File: src/rtl/count_capture.sv
// count_capture: extends an upstream counter value with an overflow epoch and
// snapshots coherent {epoch, count} pairs into a small FIFO that drains over a
// valid/ready stream. Captures that find the FIFO full are dropped and counted
// instead of back-pressuring the counter.
module count_capture #(
    parameter int WIDTH       = 8,
    parameter int EPOCH_WIDTH = 8,
    parameter int DEPTH       = 4
) (
    input  logic                       clk,
    input  logic                       rst_n,
    input  logic [WIDTH-1:0]           count_in,
    input  logic                       overflow_in,
    input  logic                       enable_in,
    input  logic                       capture_in,
    input  logic                       clear_in,
    output logic                       m_valid,
    input  logic                       m_ready,
    output logic [WIDTH-1:0]           m_count,
    output logic [EPOCH_WIDTH-1:0]     m_epoch,
    output logic [$clog2(DEPTH+1)-1:0] fill,
    output logic                       dropped,
    output logic [7:0]                 drop_cnt
);

    localparam int PTR_W   = (DEPTH > 1) ? $clog2(DEPTH) : 1;
    localparam int FILL_W  = $clog2(DEPTH + 1);
    localparam int ENTRY_W = EPOCH_WIDTH + WIDTH;

    // State
    logic                   r_en_q;
    logic [EPOCH_WIDTH-1:0] r_epoch;
    logic [ENTRY_W-1:0]     r_mem [DEPTH];
    logic [PTR_W-1:0]       r_wr_ptr;
    logic [PTR_W-1:0]       r_rd_ptr;
    logic [FILL_W-1:0]      r_fill;
    logic                   r_dropped;
    logic [7:0]             r_drop_cnt;

    // Combinational control
    logic                   w_ovf_evt;
    logic [EPOCH_WIDTH-1:0] w_epoch_eff;
    logic                   w_full;
    logic                   w_valid;
    logic                   w_pop;
    logic                   w_push;
    logic                   w_drop;
    logic [ENTRY_W-1:0]     w_head;

    // The upstream overflow level persists while the counter is disabled, so
    // only the first cycle after an enabled cycle counts as a real wrap.
    assign w_ovf_evt   = overflow_in && r_en_q;
    // Fold a same-cycle wrap into the captured epoch so a count of 0 that has
    // just wrapped is tagged with the new epoch, not the old one.
    assign w_epoch_eff = r_epoch + EPOCH_WIDTH'(w_ovf_evt);

    assign w_full  = (r_fill == FILL_W'(DEPTH));
    assign w_valid = (r_fill != '0);
    assign w_pop   = w_valid && m_ready && !clear_in;
    // A pop in the same cycle frees the slot, so a full FIFO still accepts.
    assign w_push  = capture_in && !clear_in && (!w_full || w_pop);
    assign w_drop  = capture_in && !clear_in && !w_push;

    // Registered enable, used to qualify the overflow level as an event.
    // NOTE: all sequential state uses non-blocking assignments so every
    // register samples pre-edge values regardless of block ordering.
    always_ff @(posedge clk or negedge rst_n) begin
        if (!rst_n) begin
            r_en_q <= 1'b0;
        end else begin
            r_en_q <= enable_in;
        end
    end

    // Overflow epoch: counts qualified wraps, wraps silently, zeroed by clear.
    always_ff @(posedge clk or negedge rst_n) begin
        if (!rst_n) begin
            r_epoch <= '0;
        end else if (clear_in) begin
            r_epoch <= '0;
        end else if (w_ovf_evt) begin
            r_epoch <= r_epoch + EPOCH_WIDTH'(1);
        end
    end

    // FIFO storage write port.
    // NOTE: the entry array is deliberately left unreset; outputs are gated by
    // m_valid, so stale contents are never observable and reset stays cheap.
    always_ff @(posedge clk) begin
        if (w_push) begin
            r_mem[r_wr_ptr] <= {w_epoch_eff, count_in};
        end
    end

    // FIFO pointers and occupancy; clear empties the FIFO outright.
    always_ff @(posedge clk or negedge rst_n) begin
        if (!rst_n) begin
            r_wr_ptr <= '0;
            r_rd_ptr <= '0;
            r_fill   <= '0;
        end else if (clear_in) begin
            r_wr_ptr <= '0;
            r_rd_ptr <= '0;
            r_fill   <= '0;
        end else begin
            if (w_push) begin
                r_wr_ptr <= r_wr_ptr + PTR_W'(1);
            end
            if (w_pop) begin
                r_rd_ptr <= r_rd_ptr + PTR_W'(1);
            end
            case ({w_push, w_pop})
                2'b10:   r_fill <= r_fill + FILL_W'(1);
                2'b01:   r_fill <= r_fill - FILL_W'(1);
                default: r_fill <= r_fill;
            endcase
        end
    end

    // Drop status: sticky flag plus a saturating count of lost captures.
    always_ff @(posedge clk or negedge rst_n) begin
        if (!rst_n) begin
            r_dropped  <= 1'b0;
            r_drop_cnt <= '0;
        end else if (clear_in) begin
            r_dropped  <= 1'b0;
            r_drop_cnt <= '0;
        end else if (w_drop) begin
            r_dropped <= 1'b1;
            if (r_drop_cnt != 8'hFF) begin
                r_drop_cnt <= r_drop_cnt + 8'd1;
            end
        end
    end

    // Head entry comes straight from storage; it only changes on a push into
    // an empty FIFO or on a pop, so it is stable while stalled.
    assign w_head  = r_mem[r_rd_ptr];
    assign m_valid = w_valid;
    assign m_count = w_valid ? w_head[WIDTH-1:0] : '0;
    assign m_epoch = w_valid ? w_head[ENTRY_W-1:WIDTH] : '0;

    assign fill     = r_fill;
    assign dropped  = r_dropped;
    assign drop_cnt = r_drop_cnt;

endmodule

File: config.mk
export PLATFORM = asap7
export DESIGN_NAME = count_capture
export DESIGN_NICKNAME = d
export VERILOG_FILES = /design/src/rtl/count_capture.sv
export SDC_FILE = /design/constraint.sdc
export NUM_CORES = 1
export LEC_CHECK = 0
export BUFFER_PORTS_ARGS = -buffer_cell BUFx2_ASAP7_75t_R
export CAP_MARGIN = 20
export CORE_MARGIN = 3
export CORE_UTILIZATION = 25
export CORNER = TC
export DETAILED_ROUTE_END_ITERATION = 7
export GPL_TIMING_DRIVEN = 0
export PLACE_DENSITY = 0.48
export SLEW_MARGIN = 40
export SYNTH_ARGS = -nofsm -noshare
export SYNTH_HDL_FRONTEND = slang
export SYNTH_SLANG_ARGS = --single-unit
File: constraint.sdc
# times in ps, capacitances in fF
create_clock -name clk -period 240 [get_ports clk]
set_clock_uncertainty 10 [all_clocks]
set_input_delay 48 -clock clk [delete_from_list [all_inputs] [get_ports clk]]
set_output_delay 48 -clock clk [all_outputs]
set_load 5 [all_outputs]
== After elaboration in Yosys (flattened, before gate mapping) ==
Memory sizes are Yosys's and may differ from the RTL's.
Cells that the tools add are included.

* Logic and storage cells: 54
* Memories kept: 1
* Bits in writable memories: 64
* Output and inout port bits: 29
* Register bits: 25

* Mux-type cells: 17
* Reduce and logical (&&, ||, !) cells: 18
* Equality and inequality tests: 4
* Add/sub/neg operators: 7

{| class="wikitable"
|+ Memory list
! memory !! words !! bits a word !! rd ports !! clocked after memory_dff !! write ports !! RTL line !! RTL
|-
| r_mem || 4 || 16 || 1 || 0 || 1 || 33 || <nowiki>logic [ENTRY_W-1:0] r_mem [DEPTH];</nowiki>
|}

{| class="wikitable"
|+ Operators by type and width
! cell !! number
|-
| 2-to-1 mux 8 bit || 7
|-
| adder 8 x 1 -> 8 bit, second input constant || 2
|-
| nonzero test 2 bit || 5
|-
| adder 8 x 1 -> 8 bit || 1
|-
| 2-to-1 mux 2 bit || 4
|-
| != test 8 bit, second input constant || 1
|-
| logical AND 1 bit || 6
|-
| one-hot mux 3 bit (2 select lines) || 1
|-
| nonzero test 3 bit || 2
|-
| adder 2 x 1 -> 2 bit, second input constant || 2
|-
| 2-to-1 mux 1 bit || 4
|-
| adder 3 x 1 -> 3 bit, second input constant || 1
|-
| equality test 3 bit, second input constant || 1
|-
| zero test 1 bit || 3
|-
| 2-to-1 mux 3 bit || 1
|-
| subtractor 3 x 1 -> 3 bit, second input constant || 1
|-
| equality test 2 x 1 -> 1 bit, second input constant || 1
|-
| equality test 2 bit, second input constant || 1
|-
| AND reduction 2 bit || 1
|-
| logical OR 1 bit || 1
|}

== Longest topological paths before layout ==
Gate-level depths: netlist of the first run.

* Depth after elaboration: 9
* Depth in mapped cells: 8
* Gate-level depth less buffers: 4

== Least setup slack after synthesis of the first run ==
No wires, ideal clock.

* Path kind: reg2out
* Start: reg r_rd_ptr[0]
* End: out m_epoch[7]
* Path slack: -30.8 ps
* Path buffers: 2
* Arrival: 212.8 ps
* Stages on the path, launching flop included: 6
* Cell sequence: DFFASRHQNx1 > BUFx2 > BUFx2 > NAND2x1 > OA211x2 > OA21x2

* Word-level cells in the longest chain between the ends: 2

{| class="wikitable"
|+ RTL lines
! what !! RTL line !! RTL
|-
| from (decl) || 35 || <nowiki>logic [PTR_W-1:0] r_rd_ptr;</nowiki>
|-
| from (signal assigned) || 110 || <nowiki>r_rd_ptr <= r_rd_ptr + PTR_W'(1);</nowiki>
|-
| memory read (4 x 16 bit) || n/a ||
|-
| 2-to-1 mux 8 bit || 141 || <nowiki>assign m_epoch = w_valid ? w_head[ENTRY_W-1:WIDTH] : '0;</nowiki>
|-
| to (decl) || 20 || <nowiki>output logic [EPOCH_WIDTH-1:0] m_epoch,</nowiki>
|}

No other way between the ends.

== Final worst setup path of the first run ==
* Start: reg r_rd_ptr[0]
* End: out m_epoch[6]

Same word-level chain as after synthesis.

==> metrics.csv, run 1 <==
stage,metric,value,unit
status,status,finished with violations,
status,failing_checks,negative setup slack,
logic_synthesis,post-synth-top-area-cell,DFFHQNx1,
setup_path,critPathKind,register to output port,
power_and_ir_drop,pwr_density_cell,13700,nW/µm²
placement,routabilityCongestion,0.527,
detailed_routing,ant_nets,0,
worst_hold_path,hold_start,m_ready,
detailed_routing,detail_route.vias_per_cell,6.75,
setup_path,crit-reg2reg-capture,r_mem[2][14]$_DFFE_PP_,
detailed_routing,drt_first_pass_iters,4,
logic_synthesis,yosys.area.top_type_share,0.270,
timing,post_layout_min_period,346,ps
cts,worst_setup_hold_path_clk_slew,27,ps
global_routing,grt_start_max_net_pins,20,
global_routing,grt_pass1_wl,2850,µm
timing,finalMaxSlewViolations,0,
setup_path,cp-endpoint,m_epoch[6],
cts,root_buffer,BUFx4,
floorplan,placement_rows,60,
job,max-cap-violations,0,
logic_synthesis,syn-instance-count,510,
logic_synthesis,seq_area_frac_synth,0.407,
power_and_ir_drop,p_sw_frac,0.294,
cts,tritoncts_clock_tree,built,
detailed_routing,dr.first_iter.drc_count,102,
layout,area_added_between_synthesis_and_finish,34.6,%
detailed_routing,vias,5333,
power_and_ir_drop,intPower,0.899,mW
timing,timing.final.crit_share,1.44,
setup_path,cp_max_fo,10,
layout,fillerInstances,1236,
timing,tightestPinTransition,91.1,ps
setup_path,worstSetupStartpoint,r_rd_ptr[0]$_DFFE_PN0P_,
setup_path,crit_path_end_kind,output port,
logic_synthesis,yosysWarnings,1,
floorplan,io-pin-count,44,
floorplan,die-height,22.6,µm
logic_synthesis,predominant_post_synthesis_flop_cell,DFFHQNx1,
global_routing,grt_use_total,0.0447,
worst_hold_path,worstHoldPathType,primary input to register,
setup_path,worstSetupStartpointType,register,
timing,grt_setup_unrepaired,yes,
setup_path,r2r-start,fill[1]$_DFFE_PN0P_,
cts,cts_buffers,9,
floorplan,die_area,512,µm²
power_and_ir_drop,power_dissipated_by_switching_net_loads,0.374,mW
placement,port-buffer-count,41,
global_routing,first_global_vias,4932,
layout,antenna_cells,0,
floorplan,placeableCoreArea,269,µm²
cts,clock_sink_count,89,
cts,max-clock-path-buffers,2,
layout,drive_gt1_frac,0.418,
placement,place_worst_setup_slack,-58.5,ps
placement,detailedPlacementHpwl,1250,µm
detailed_routing,wirelength,1900,µm
logic_synthesis,synth_cell_type_count,37,
timing,report.final.setup_viol,102,
timing,setup_ws,-106,ps
detailed_routing,drt_drc_violations_left,0,
logic_synthesis,ys_top_cells_by_count,"AO21x1, DFFHQNx1, INVx1",
floorplan,initial_core_util,0.257,
cts,clock_insertion_delay_at_the_later_pin_of_the_skew_report,67,ps
global_routing,overflow,0,
setup_path,worst-r2r-cell-count,9,
power_and_ir_drop,combinationalPowerShare,0.257,
timing,hold_violations,0,
layout,total_number_of_nets_in_the_final_design,680,
timing,fin_setup_tns,-4582,ps
timing,timing.fmax,2.89,GHz
logic_synthesis,syn_area,69.1,µm²
detailed_routing,route.detailed.wl_per_inst,2.41,µm
setup_path,cp_data_arrival_time,288,ps
logic_synthesis,synthArstFlopShare,0.281,
timing,slew_headroom,0.715,
power_and_ir_drop,seq_power_share,0.446,
setup_path,worst-r2r-setup-slack,-45,ps
logic_synthesis,synth_seq_cells,89,
floorplan,fp.dieW,22.6,µm
logic_synthesis,syn-mean-instance-area,0.136,µm²
logic_synthesis,synthMostInstantiatedCell,AO21x1,
power_and_ir_drop,power.share.clock,0.297,
logic_synthesis,synthTopCellsByArea,"DFFHQNx1, DFFASRHQNx1, AO21x1",
power_and_ir_drop,irDropWorstVdd,5.66,mV
power_and_ir_drop,p_leak,99.2,nW
setup_path,critical_path_required,182,ps
cts,cts_htree_levels,3,
[cell families (layout without fill, tap and decap cells)]
family          after synthesis  count (layout)  share of synthesized area
other cells                   1              25                   0.000633
flops                        89              89                      0.407
buf+inv                      98             231                     0.0909
compound gates              189             190                      0.312
simple gates                127             129                      0.175
xor+xnor                      6               6                     0.0139
[power by group through the flow]
stage / Clock (mW) / Sequential [mW] / Combinational [mW]
final: 0.378 / 0.568 / 0.327
after CTS: 0.384 / 0.568 / 0.327
after detailed placement: 0 / 0.587 / 0.285
after global routing: 0.396 / 0.573 / 0.345
after global placement: 0 / 0.585 / 0.281
after floorplan: 0 / 0.581 / 0.243
[critical path, stage by stage, from the launching register on]
cell and delay, ps:
DFFASRHQNx1 69, BUFx6f 31, BUFx3 31, OA211x2 34
OA21x2 25, BUFx2 28
[layout make-up]
cell class	instances	area, µm²	share of cell area
plain buffers	40	5.88	0.0632
clock buffers	13	2.35	0.0252
clock inverters	3	0.744	0.00799
inverters	58	2.83	0.0304
multi-input cells	325	35.7	0.384
flip-flops and latches	89	28.1	0.302
well taps	120	3.50	0.0376
tie cells	25	1.09	0.0118
repair buffers	117	12.8	0.137
[worst min path at each step]
stage                     cells past startpoint                 endpoint
after floorplan                               0  drop_cnt[0]$_DFFE_PN0P_
after global placement                        1         r_en_q$_DFF_PN0_
after detailed placement                      1         r_en_q$_DFF_PN0_
after CTS                                     3  r_rd_ptr[0]$_DFFE_PN0P_
after global routing                          3  r_rd_ptr[0]$_DFFE_PN0P_
final                                         3  r_rd_ptr[0]$_DFFE_PN0P_
[registers in the layout, indices dropped and copies added (netlist names)]
register / cells
r_epoch: 8
r_wr_ptr: 2
drop_cnt: 8
dropped: 1
r_rd_ptr: 2
r_en_q: 1
r_mem: 64
fill: 3
[placed cells by master, fill, tap and decap left out, types with 4 or more instances in the layout]
cell type	n
OA211x2	34
NAND2x1	32
OR4x1	5
NOR2x1	14
INVx1	51
INVx5	4
OR5x1	4
DFFASRHQNx1	25
OR3x1	10
BUFx3	52
AND3x1	25
AND2x4	6
XNOR2x2	5
NAND2x2	7
BUFx12f	14
BUFx2	37
TIEHIx1	25
AND4x1	6
AO21x1	66
BUFx4	10
OA21x2	19
DFFHQNx1	64
BUFx6f	50
BUFx4f	4
AO31x2	10
AND2x2	6
OAI21x1	25
AOI21x1	26
[per-layer routing]
layer / track usage / wire length [µm]
M3: 0.0877 / 905
M4: 0.0183 / 175
M7: 0 / 0
M5: 0.00926 / 37
M6: 0 / 0
M2: 0.102 / 785
[per-stage QoR]
stage | std cells | utilization | hold slack, ps | power (mW) | cell area (µm²)
3_5_place_dp | 695 | 0.290 | 43.7 | 0.871 | 78.0
6_report | 790 | 0.346 | 8.34 | 1.27 | 93.0
3_3_place_gp | 695 | 0.290 | 43.9 | 0.865 | 78.0
2_1_floorplan | 534 | - | 16.8 | 0.824 | 71.5
4_1_cts | 779 | 0.342 | 4.90 | 1.28 | 91.8
5_1_grt | 790 | 0.346 | 4.61 | 1.31 | 93.0
[repair_timing]
item,in CTS,in global routing
hold buffers,15,0
pin swaps,36,24
endpoints found under the hold margin,45,0
setup buffers,39,17
gates cloned,14,0
gates resized for setup,148,17
endpoints found under the setup margin,106,109
(Power assumes the default switching activity.)
==> run 2: changes to the inputs <==
--- a/config.mk
+++ b/config.mk
@@ -5,14 +5,14 @@
 export SDC_FILE = /design/constraint.sdc
 export NUM_CORES = 1
 export LEC_CHECK = 0
-export BUFFER_PORTS_ARGS = -buffer_cell BUFx2_ASAP7_75t_R
 export CAP_MARGIN = 20
 export CORE_MARGIN = 3
 export CORE_UTILIZATION = 25
 export CORNER = TC
 export DETAILED_ROUTE_END_ITERATION = 7
+export DONT_BUFFER_PORTS = 1
 export GPL_TIMING_DRIVEN = 0
-export PLACE_DENSITY = 0.48
+export PLACE_DENSITY = 0.46
 export SLEW_MARGIN = 40
 export SYNTH_ARGS = -nofsm -noshare
 export SYNTH_HDL_FRONTEND = slang
==> constraint.sdc (replaced) <==
# times in ps, capacitances in fF
create_clock -name clk -period 300 [get_ports clk]
set_clock_uncertainty 10 [all_clocks]
set_input_delay 30 -clock clk [delete_from_list [all_inputs] [get_ports clk]]
set_output_delay 30 -clock clk [all_outputs]
set_load 5 [all_outputs]
==> metrics.csv, run 2 (same netlist as run 1, synthesis figures left out) <==
stage,metric,value,unit,change
floorplan,fp.dieW,22.6,µm,unchanged
power_and_ir_drop,pwr_density_cell,11400,nW/µm²,was 13700 nW/µm²
timing,grt_setup_unrepaired,yes,,unchanged
timing,hold_violations,0,,unchanged
floorplan,placeableCoreArea,269,µm²,unchanged
setup_path,cp_data_arrival_time,270,ps,was 288 ps
power_and_ir_drop,power.share.clock,0.256,,was 0.297
detailed_routing,wirelength,1820,µm,was 1900 µm
setup_path,crit-reg2reg-capture,r_mem[3][6]$_DFFE_PP_,,was r_mem[2][14]$_DFFE_PP_
detailed_routing,drt_first_pass_iters,4,,unchanged
layout,largest_register,r_mem,,unchanged
detailed_routing,dr.first_iter.drc_count,99,,was 102
layout,layout_commonest_cell,AO21x1,,unchanged
placement,routabilityCongestion,0.529,,was 0.527
cts,clock_insertion_delay_at_the_later_pin_of_the_skew_report,67,ps,about the same
cts,cts_htree_levels,3,,unchanged
timing,setup_ws,-10.3,ps,was -106 ps
cts,tritoncts_clock_tree,built,,unchanged
detailed_routing,ant_nets,0,,unchanged
global_routing,first_global_vias,4686,,was 4932
setup_path,worstSetupStartpoint,r_rd_ptr[0]$_DFFE_PN0P_,,unchanged
status,failing_checks,negative setup slack,,unchanged
timing,tightestPinTransition,122,ps,was 91.1 ps
power_and_ir_drop,p_leak,68.1,nW,was 99.2 nW
worst_hold_path,hold_path_stages,4,,was 3
power_and_ir_drop,total_power,0.921,mW,was 1.27 mW
layout,area_added_between_synthesis_and_finish,16.8,%,was 34.6%
setup_path,worstSetupStartpointType,register,,unchanged
placement,port-buffer-count,0,,was 41
power_and_ir_drop,power_dissipated_by_switching_net_loads,0.287,mW,was 0.374 mW
cts,worst_setup_hold_path_clk_slew,27,ps,about the same
job,max-cap-violations,0,,unchanged
floorplan,placement_rows,60,,unchanged
layout,fillerInstances,1227,,was 1236
detailed_routing,wl_m3,871,µm,was 905 µm
floorplan,io-pin-count,44,,unchanged
global_routing,overflow,0,,unchanged
detailed_routing,drt_drc_violations_left,0,,unchanged
cts,cts_buffers,9,,unchanged
layout,antenna_cells,0,,unchanged
floorplan,die_area,512,µm²,unchanged
cts,max-clock-path-buffers,2,,unchanged
worst_hold_path,worstHoldEndpoint,r_rd_ptr[0]$_DFFE_PN0P_,,unchanged
layout,number_of_flip_flops_under_the_largest_register_name,64,,unchanged
setup_path,cp_max_fo,10,,unchanged
layout,drive_gt1_frac,0.337,,was 0.418
layout,total_number_of_nets_in_the_final_design,613,,was 680
power_and_ir_drop,p_sw_frac,0.312,,was 0.294
detailed_routing,detail_route.vias_per_cell,6.96,,was 6.75
detailed_routing,vias,5030,,was 5333
detailed_routing,detail_route_m4_wl,200,µm,was 175 µm
global_routing,grt_pass1_wl,2710,µm,was 2850 µm
timing,post_layout_min_period,310,ps,
cts,root_buffer,BUFx4,,unchanged
power_and_ir_drop,irDropWorstVdd,4.31,mV,was 5.66 mV
power_and_ir_drop,intPower,0.634,mW,was 0.899 mW
global_routing,grt_start_max_net_pins,26,,was 20
worst_hold_path,hold_start,m_ready,,unchanged
floorplan,initial_core_util,0.257,,unchanged
timing,timing.fmax,3.22,GHz,
setup_path,critical_path_required,260,ps,was 182 ps
global_routing,grt_use_total,0.0428,,was 0.0447
cts,clock_sink_count,89,,unchanged
placement,detailedPlacementHpwl,1260,µm,was 1250 µm
setup_path,crit_path_end_kind,output port,,unchanged
timing,finalMaxSlewViolations,0,,unchanged
placement,place_worst_setup_slack,5.27,ps,was -58.5 ps
worst_hold_path,worstHoldPathType,primary input to register,,unchanged
detailed_routing,wl_m2,704,µm,was 785 µm
status,status,finished with violations,,unchanged
setup_path,r2r-start,fill[0]$_DFFE_PN0P_,,was fill[1]$_DFFE_PN0P_
layout,final_cell_mix,"AO21x1, DFFHQNx1, BUFx2",,"was AO21x1, DFFHQNx1, BUFx3"
layout,utilization,0.301,,was 0.346
setup_path,worst-r2r-cell-count,7,,was 9
timing,report.final.setup_viol,16,,was 102
timing,slew_headroom,0.617,,was 0.715
floorplan,die-height,22.6,µm,unchanged
detailed_routing,route.detailed.wl_per_inst,2.52,µm,was 2.41 µm
setup_path,critPathKind,register to output port,,unchanged
power_and_ir_drop,seq_power_share,0.494,,was 0.446
setup_path,worst-r2r-setup-slack,12,ps,was -45 ps
power_and_ir_drop,combinationalPowerShare,0.250,,was 0.257
timing,timing.final.crit_share,1.03,,
==> run 2: worst max-delay path by stage <==
stage | endpoint | slack (ps) | cells after the start
floorplan | r_mem[3][14]$_DFFE_PP_ | 46 | 6
global placement | m_epoch[5] | 6 | 4
detailed placement | m_epoch[5] | 5 | 4
CTS | m_epoch[3] | -14 | 5
global route | m_epoch[2] | -21 | 5
finish | m_epoch[2] | -10 | 5
==> run 2: power groups by stage <==
| stage | combinational, mW | clock, mW | sequential (mW) |
|---|---|---|---|
| 3_3_place_gp | 0.204 | 0 | 0.467 |
| 4_1_cts | 0.231 | 0.242 | 0.454 |
| 3_5_place_dp | 0.207 | 0 | 0.468 |
| 2_1_floorplan | 0.187 | 0 | 0.464 |
| 5_1_grt | 0.244 | 0.252 | 0.458 |
| 6_report | 0.230 | 0.236 | 0.455 |
==> run 2: critical path, cell delays in order (launching register included) <==
cell and delay, ps:
DFFASRHQNx1 66, BUFx6f 29, BUFx12f 24, NAND2x1 10, OA211x2 35, OA21x2 34
==> run 2: stage by stage <==
step | hold slack [ps] | area [µm²] | std cells | TNS (ps)
global route | 1.95 | 80.7 | 723 | -297
detailed placement | 0.402 | 73.7 | 654 | 0
global placement | 0.353 | 73.7 | 654 | 0
finish | 5.84 | 80.7 | 723 | -127
floorplan | -1.16 | 70.2 | 534 | 0
CTS | 0.155 | 80.5 | 722 | -189
==> run 2: cell type report <==
class	instances	area (µm²)	area share
multi-input cells	322	34.9	0.432
flip-flops and latches	89	28.1	0.349
plain buffers	40	4.53	0.0562
repair buffers	53	4.01	0.0497
well taps	120	3.50	0.0433
inverters	58	2.61	0.0323
clock buffers	12	1.55	0.0191
tie cells	25	1.09	0.0135
clock inverters	4	0.394	0.00488
==> run 2: repair_timing <==
item,4_1_cts,5_1_grt
setup endpoints to repair,17,16
hold endpoints to repair,74,1
hold buffers,46,1
pin swaps,5,2
resized for setup,27,2
setup buffers,6,0
==> run 2: metal layers <==
metal  global-route usage  part of all wire  vias to the layer above
M7                      0                 0                        -
M6                      0                 0                        0
M5                 0.0110             0.025                        0
M4                 0.0226              0.11                       37
M3                 0.0844              0.48                      280
M2                 0.0907              0.39                     2798
M1                      -                 -                     1915
==> run 3: changes to the inputs <==
--- a/config.mk
+++ b/config.mk
@@ -13,6 +13,7 @@
 export DONT_BUFFER_PORTS = 1
 export GPL_TIMING_DRIVEN = 0
 export PLACE_DENSITY = 0.46
+export SKIP_LAST_GASP = 1
 export SLEW_MARGIN = 40
 export SYNTH_ARGS = -nofsm -noshare
 export SYNTH_HDL_FRONTEND = slang
==> metrics.csv, run 3 (same netlist as run 1, synthesis figures left out) <==
stage,metric,value,unit,change
setup_path,cp_data_arrival_time,271,ps,was 270 ps
placement,dp_cells,654,,unchanged
power_and_ir_drop,irDropWorstVdd,4.29,mV,was 4.31 mV
cts,cts_buffers,9,,unchanged
placement,port-buffer-count,0,,unchanged
detailed_routing,wirelength,1820,µm,about the same
detailed_routing,route.detailed.wl_per_inst,2.52,µm,about the same
layout,final_cell_mix,"AO21x1, DFFHQNx1, BUFx2",,unchanged
layout,layout_commonest_cell,AO21x1,,unchanged
timing,timing.fmax,3.22,GHz,about the same
setup_path,slowest_cell_on_the_critical_path,DFFASRHQNx1,,unchanged
power_and_ir_drop,p_leak,68.0,nW,was 68.1 nW
timing,grt_setup_unrepaired,yes,,unchanged
setup_path,worst_path_dominant_cell_family,compound AO/OA/AOI/OAI gates,,unchanged
floorplan,initial_core_util,0.257,,unchanged
cts,cts_htree_levels,3,,unchanged
placement,routabilityCongestion,0.529,,unchanged
cts,root_buffer,BUFx4,,unchanged
setup_path,critical_path_required,260,ps,about the same
power_and_ir_drop,pwr_density_cell,11400,nW/µm²,about the same
detailed_routing,drt_first_pass_iters,4,,unchanged
global_routing,overflow,0,,unchanged
job,max-cap-violations,0,,unchanged
detailed_routing,wl_m2,710,µm,was 704 µm
timing,worst_hold_slack,5.87,ps,was 5.84 ps
layout,utilization,0.300,,was 0.301
layout,largest_register,r_mem,,unchanged
detailed_routing,drt_drc_violations_left,0,,unchanged
floorplan,die-height,22.6,µm,unchanged
placement,detailedPlacementHpwl,1260,µm,unchanged
cts,max-clock-path-buffers,2,,unchanged
layout,post_layout_nonfiller_instances,723,,unchanged
timing,fin_setup_tns,-128,ps,was -127 ps
setup_path,timing.critical_path.slowest_cell_delay,66,ps,about the same
layout,area_added_between_synthesis_and_finish,16.6,%,was 16.8%
timing,finalMaxSlewViolations,0,,unchanged
detailed_routing,dr.first_iter.drc_count,85,,was 99
floorplan,fp.dieW,22.6,µm,unchanged
detailed_routing,ant_nets,0,,unchanged
setup_path,critPathKind,register to output port,,unchanged
floorplan,io-pin-count,44,,unchanged
layout,total_number_of_nets_in_the_final_design,613,,unchanged
floorplan,placeableCoreArea,269,µm²,unchanged
global_routing,grt_pass1_wl,2710,µm,unchanged
status,status,finished with violations,,unchanged
cts,worst_setup_hold_path_clk_slew,27,ps,about the same
detailed_routing,detail_route.vias_per_cell,6.95,,was 6.96
detailed_routing,vias,5024,,was 5030
layout,fillerInstances,1227,,unchanged
layout,post-route-cell-area,80.6,µm²,was 80.7 µm²
timing,timing.final.crit_share,1.04,,was 1.03
worst_hold_path,worstHoldPathType,primary input to register,,unchanged
setup_path,timing.critical_path.buf_inv,2,,unchanged
placement,dpl_cell_area,73.7,µm²,unchanged
floorplan,placement_rows,60,,unchanged
timing,report.final.setup_viol,16,,unchanged
global_routing,first_global_vias,4686,,unchanged
detailed_routing,wl_m3,866,µm,was 871 µm
power_and_ir_drop,total_power,0.919,mW,was 0.921 mW
floorplan,die_area,512,µm²,unchanged
setup_path,cp_max_fo,10,,unchanged
cts,clock_sink_count,89,,unchanged
timing,hold_violations,0,,unchanged
layout,antenna_cells,0,,unchanged
timing,setup_ws,-10.8,ps,was -10.3 ps
detailed_routing,detail_route_m4_wl,196,µm,was 200 µm
detailed_routing,routed.top_layer,M5,,unchanged
global_routing,grt_start_max_net_pins,26,,unchanged
setup_path,worstSetupStartpointType,register,,unchanged
global_routing,grt_use_total,0.0428,,unchanged
status,failing_checks,negative setup slack,,unchanged
setup_path,timing.critical_path.cells,BUFx6f -> BUFx12f -> NAND2x1 -> OA211x2 -> OA21x2,,unchanged
timing,tightestPinTransition,122,ps,about the same
cts,tritoncts_clock_tree,built,,unchanged
timing,post_layout_min_period,311,ps,was 310 ps
setup_path,worst-r2r-setup-slack,13,ps,was 12 ps
timing,slew_headroom,0.618,,was 0.617
setup_path,crit_path_end_kind,output port,,unchanged
placement,place_worst_setup_slack,5.27,ps,unchanged
layout,drive_gt1_frac,0.333,,was 0.337
layout,number_of_flip_flops_under_the_largest_register_name,64,,unchanged
cts,clock_insertion_delay_at_the_later_pin_of_the_skew_report,67,ps,about the same
-- run 3: cell types whose count changed in the layout (fill, tap and decap cells not counted) --
cell,change
NAND2x1,+2
NAND2x2,-2
-- run 3: worst paths after layout --
check | startpoint | endpoint | cells after the start
setup / recovery | r_rd_ptr[0]$_DFFE_PN0P_ | m_epoch[3] | 5
hold / removal | m_ready | r_rd_ptr[0]$_DFFE_PN0P_ | 4
setup reg to reg | fill[0]$_DFFE_PN0P_ | r_mem[3][6]$_DFFE_PP_ | 7
hold reg to reg | r_mem[3][8]$_DFFE_PP_ | r_mem[3][8]$_DFFE_PP_ | 2
max in group asynchronous | rst_n | r_epoch[3]$_DFFE_PN0P_ | 4
min in group asynchronous | rst_n | r_en_q$_DFF_PN0_ | 4
-- run 3: timing repair --
item | in CTS | in global routing
endpoints found under the setup margin | 17 | 16
cloned | 0 | 0
setup buffers | 6 | 0
gates resized for setup | 27 | 0
pin swaps | 5 | 2
hold buffers | 46 | 1
endpoints found under the hold margin | 74 | 1
-- run 3: cell type report --
type / count / area (µm²) / share of cell area
Buffer: 40 / 4.53 / 0.0562
Clock buffer: 12 / 1.55 / 0.0192
Clock inverter: 4 / 0.394 / 0.00488
Inverter: 58 / 2.61 / 0.0324
Multi-Input combinational cell: 322 / 34.8 / 0.432
Sequential cell: 89 / 28.1 / 0.349
Tap cell: 120 / 3.50 / 0.0434
Tie cell: 25 / 1.09 / 0.0136
Timing Repair Buffer: 53 / 4.01 / 0.0497
-- run 3: worst register-to-register path, stage delays in order (launching register included) --
cell	delay (ps)
DFFASRHQNx1	75
BUFx3	29
NAND2x1	15
OR3x1	36
BUFx6f	25
NAND2x2	21
BUFx3	36
AO21x1	29
-- run 3: routing by layer --
layer / GRT usage / vias up
M2: 0.0907 / 2799
M5: 0.0110 / 0
M1: - / 1915
M4: 0.0226 / 39
M3: 0.0844 / 271
M7: 0 / -
M6: 0 / 0
-- run 3: power breakdown --
part | leakage (nW) | total [mW] | switching [mW] | internal [mW]
clock | 2.48 | 0.235 | 0.131 | 0.105
sequential | 18.1 | 0.454 | 0.0412 | 0.413
combinational | 47.4 | 0.229 | 0.114 | 0.116
